--- config.mk ---
export PLATFORM = asap7
export DESIGN_NAME = pipe_skid_reg
export DESIGN_NICKNAME = d
export VERILOG_FILES = /design/src/rtl/pipe_pkg.sv /design/src/rtl/enable_reg.sv /design/src/rtl/pipe_skid_reg.sv
export SDC_FILE = /design/constraint.sdc
export NUM_CORES = 1
export LEC_CHECK = 0
export BUFFER_PORTS_ARGS = -buffer_cell BUFx4_ASAP7_75t_R
export CORE_MARGIN = 1
export CORE_UTILIZATION = 55
export CORNER = BC
export CTS_CLUSTER_DIAMETER = 5
export DETAILED_ROUTE_END_ITERATION = 6
export GPL_ROUTABILITY_DRIVEN = 1
export GPL_TIMING_DRIVEN = 0
export PLACE_DENSITY = 0.86
export SYNTH_ARGS = -nofsm -noshare
export SYNTH_HDL_FRONTEND = slang
export SYNTH_SLANG_ARGS = --single-unit
--- constraint.sdc ---
# times in ps, capacitances in fF
create_clock -name clk -period 190 [get_ports clk]
set_input_delay 9.5 -clock clk [delete_from_list [all_inputs] [get_ports clk]]
set_output_delay 9.5 -clock clk [all_outputs]
set_load 2 [all_outputs]
--- src/rtl/pipe_pkg.sv ---
// rtl/pipe_pkg.sv - shared types and defaults for the elastic pipeline stage
package pipe_pkg;

   // Encoding is chosen so that the occupancy count equals the state value.
   typedef enum logic [1:0] {
      EMPTY = 2'd0,
      ONE   = 2'd1,
      TWO   = 2'd2
   } state_t;

   localparam int PIPE_DEFAULT_WIDTH = 64;

endpackage

--- src/rtl/enable_reg.sv ---
// rtl/enable_reg.sv - load-enabled data register with asynchronous active-low clear
module enable_reg #(
   parameter int WIDTH = 64
) (
   input  logic             clk,
   input  logic             reset,
   input  logic             en,
   input  logic [WIDTH-1:0] d,
   output logic [WIDTH-1:0] q
);

   // Load only when enabled; otherwise hold the stored word.
   always_ff @(posedge clk or negedge reset) begin
      if (!reset) begin
         q <= '0;
      end else if (en) begin
         q <= d;
      end
   end

endmodule

--- src/rtl/pipe_skid_reg.sv ---
// rtl/pipe_skid_reg.sv - two-entry valid/ready pipeline stage with skid slot
module pipe_skid_reg
   import pipe_pkg::*;
#(
   parameter int WIDTH = PIPE_DEFAULT_WIDTH
) (
   input  logic             clk,
   input  logic             reset,
   input  logic             flush,
   input  logic             in_valid,
   output logic             in_ready,
   input  logic [WIDTH-1:0] in_data,
   output logic             out_valid,
   input  logic             out_ready,
   output logic [WIDTH-1:0] out_data,
   output logic [1:0]       count
);

   state_t           state;
   state_t           state_next;
   logic             main_en;
   logic             main_from_skid;
   logic             skid_en;
   logic [WIDTH-1:0] main_d;
   logic [WIDTH-1:0] skid_q;

   // Outputs decode the state register only, so in_ready has no
   // combinational dependence on any input.
   assign in_ready  = (state != TWO);
   assign out_valid = (state != EMPTY);
   assign count     = state;

   // Next state and slot load enables; flush overrides everything and
   // leaves both slots untouched.
   always_comb begin
      state_next     = state;
      main_en        = 1'b0;
      main_from_skid = 1'b0;
      skid_en        = 1'b0;
      if (flush) begin
         state_next = EMPTY;
      end else begin
         case (state)
            EMPTY: begin
               if (in_valid) begin
                  main_en    = 1'b1;
                  state_next = ONE;
               end
            end
            ONE: begin
               if (out_ready && in_valid) begin
                  main_en = 1'b1;
               end else if (out_ready) begin
                  state_next = EMPTY;
               end else if (in_valid) begin
                  skid_en    = 1'b1;
                  state_next = TWO;
               end
            end
            TWO: begin
               if (out_ready) begin
                  main_en        = 1'b1;
                  main_from_skid = 1'b1;
                  state_next     = ONE;
               end
            end
            default: begin
               state_next = EMPTY;
            end
         endcase
      end
   end

   // Main slot refills from upstream, or drains the skid slot when full.
   assign main_d = main_from_skid ? skid_q : in_data;

   // State register.
   always_ff @(posedge clk or negedge reset) begin
      if (!reset) begin
         state <= EMPTY;
      end else begin
         state <= state_next;
      end
   end

   enable_reg #(.WIDTH(WIDTH)) u_main (
      .clk   (clk),
      .reset (reset),
      .en    (main_en),
      .d     (main_d),
      .q     (out_data)
   );

   enable_reg #(.WIDTH(WIDTH)) u_skid (
      .clk   (clk),
      .reset (reset),
      .en    (skid_en),
      .d     (in_data),
      .q     (skid_q)
   );

endmodule

==> impl_metrics.toml <==
[place]
place.gp.congestion = 0.541
dp_cells = 1096
dp_hpwl_mm = 1.54
dp_worst_setup_slack_ps = -6.90
io_buffers = 135

[final_layout]
drive_gt1_share_pct = 48.3
area_delta_synth_final_pct = 45.8
mostFrequentLayoutCells = "BUFx2, BUFx4"
fillers = 716
antenna_cells = 0
final_cells = 1344
nets = 1302
final_common_cell = "BUFx2"

[timing]
fin_crit_sh_pct = 103
period_needed_ps = 196
maxSlewViolCount = 0
holdWs_ps = -10.3
grt_setup_unrepaired = "yes"
worst_pin_slew_ps = 300
fmax_mhz = 5100
fin_ws_ps = -6.16
slew_headroom_pct = 6.40
setup_viol = 67
skew_ps = 3.09
hold_viol = 22

[global_routing]
grt_pass1_wl_mm = 4.17
grt_pass1_vias = 8560
grt_max_degree = 131
grt_usage_pct = 13.3
overflow = 0

[clock_tree]
cts_buffers = 17
root_buffer = "BUFx4"
cts_sinks = 130
htreeDepth = 4
clk_latency_ps = 61
ctsLongestPathBuffers = 2
clk_pin_slew_ps = 12
cts_tree = "built"

[drt]
antenna_left = 0
routed-wl-m4_microns = 336
first_pass_iters = 4
wl_mm = 2.68
route.m3.wl_mm = 1.40
wl_m2_microns = 843
drtIter0Drc = 195
post_drt_wl_per_cell_microns = 2.00
vias = 9041
drc = 0
via_per_inst = 6.73

[pwr]
p_leak_uw = 0.0820
vdd.ir_drop.worst_uv = 9310
p_per_area_nw_per_um2 = 25800

[synthesis]
synth-seq-cells = 130
syn-cell-area_sq_um = 100
syn_inst = 734
ys_types = 19
ys_seq_area_share_pct = 49.1
synth.avg_cell_area_sq_um = 0.137
yosys-top-cells-area = "DFFASRHQNx1, OA21x2, AO21x1, AND5x1, NAND2x1"
synth_top_area_share_pct = 49.1
yosysTopAreaCell = "DFFASRHQNx1"
ys_warn_count = 1

[setup_path]
worstPathMaxFanout = 5
start_kind = "flip-flop"
cp.required_ps = 236
crit_type = "reg -> reg"
worstPathArrival_ps = 243
worstSetupEndpointType = "flip-flop"

[floorplanning]
pin_count = 137
die_y_microns = 15.5
core_region_area_sq_um = 178
start_util_pct = 56.4
die_x_microns = 15.5
rows = 49
fp.dieArea_sq_um = 240

[run_status]
violations = "hold timing, setup timing"
status = "complete, but fails checks"

[job]
drv_cap = 0

[hold_path]
min_path_type = "in -> async"
-- through the flow --
| step | TNS, ps | cell area [sq um] | hold WS, ps | util (%) | power, uW |
|---|---|---|---|---|---|
| after floorplan | 0 | 106 | -7.40 | - | 2190 |
| after global placement | -216 | 123 | 25.1 | 68.9 | 2500 |
| after detailed placement | -268 | 123 | 25.4 | 68.9 | 2520 |
| after global routing | -434 | 146 | -4.65 | 82.2 | 3870 |
| final | -160 | 146 | -10.3 | 82.2 | 3770 |
| after CTS | -75.4 | 144 | 1.95 | 81.1 | 3720 |
-- final cells by class --
| class | count | area [sq um] | share of cell area, % |
|---|---|---|---|
| plain buffers | 70 | 7.41 | 5.06 |
| clock buffers | 22 | 4.36 | 2.98 |
| clock inverters | 10 | 0.860 | 0.588 |
| inverters | 132 | 5.80 | 3.97 |
| multi-input cells | 402 | 39.8 | 27.2 |
| flip-flops and latches | 130 | 49.3 | 33.7 |
| well taps | 98 | 2.86 | 1.95 |
| tie cells | 130 | 5.69 | 3.89 |
| repair buffers | 350 | 30.2 | 20.6 |
-- cell usage after synthesis, drive strengths merged --
cell / n
DFFASRHQN: 130
BUF: 70
INV: 132
OA211: 1
AND2: 1
TIEHI: 1
NAND2: 70
OR3: 2
NOR2: 1
OR4: 2
OA21: 130
AND5: 64
AO21: 130
-- power by group --
group	internal [uW]	switching [uW]	total, uW
Sequential	1290	144	1430
Combinational	712	510	1220
Clock	667	453	1120
Total	2670	1110	3770
-- sequential cells by signal, summed over array words and instances, names as in the netlist --
register,count
u_skid.q,64
count,2
u_main.q,64
-- kinds of logic after synthesis --
family / synth area share, %
flip-flops: 49.1
buffers and inverters: 12.0
AO/OA/AOI/OAI: 24.7
other: 0.0436
AND/OR/NAND/NOR: 14.2
-- repair_timing --
item / in CTS / in global routing
resized for setup: 21 / 37
pin swaps: 1 / 0
endpoints found under the hold margin: 133 / 0
gates cloned: 3 / 6
hold buffers: 199 / 0
endpoints found under the setup margin: 113 / 103
setup buffers: 8 / 0
-- critical path, stage by stage, from the launching register on --
cell	delay, ps
DFFASRHQNx1	43
BUFx3	18
NAND2x2	6
OR4x2	39
BUFx6f	20
BUFx12f	19
NAND2x2	8
OA21x2	17
-- worst paths after layout --
path / start / end / slack (ps) / cells past startpoint
max: count[1]$_DFFE_PN0P_ / u_skid.q[36]$_DFFE_PN0P_ / -6 / 7
min: reset / u_main.q[29]$_DFFE_PN0P_ / -10 / 2
max reg2reg: count[1]$_DFFE_PN0P_ / u_skid.q[36]$_DFFE_PN0P_ / -6 / 7
min reg2reg: u_skid.q[14]$_DFFE_PN0P_ / u_skid.q[14]$_DFFE_PN0P_ / 48 / 2
max in group asynchronous: reset / u_main.q[57]$_DFFE_PN0P_ / 115 / 2
min in group clk: in_data[49] / u_skid.q[49]$_DFFE_PN0P_ / 4 / 5
-- routing by layer --
layer | share of wire [%] | up-vias | GRT usage [%]
M5 | 3.8 | 2 | 3.88
M2 | 31 | 4757 | 28.4
M3 | 52 | 823 | 28.3
M1 | - | 3339 | -
M7 | 0.037 | - | 0
M4 | 13 | 118 | 4.45
M6 | 0 | 2 | 0
(Power assumes the default switching activity.)
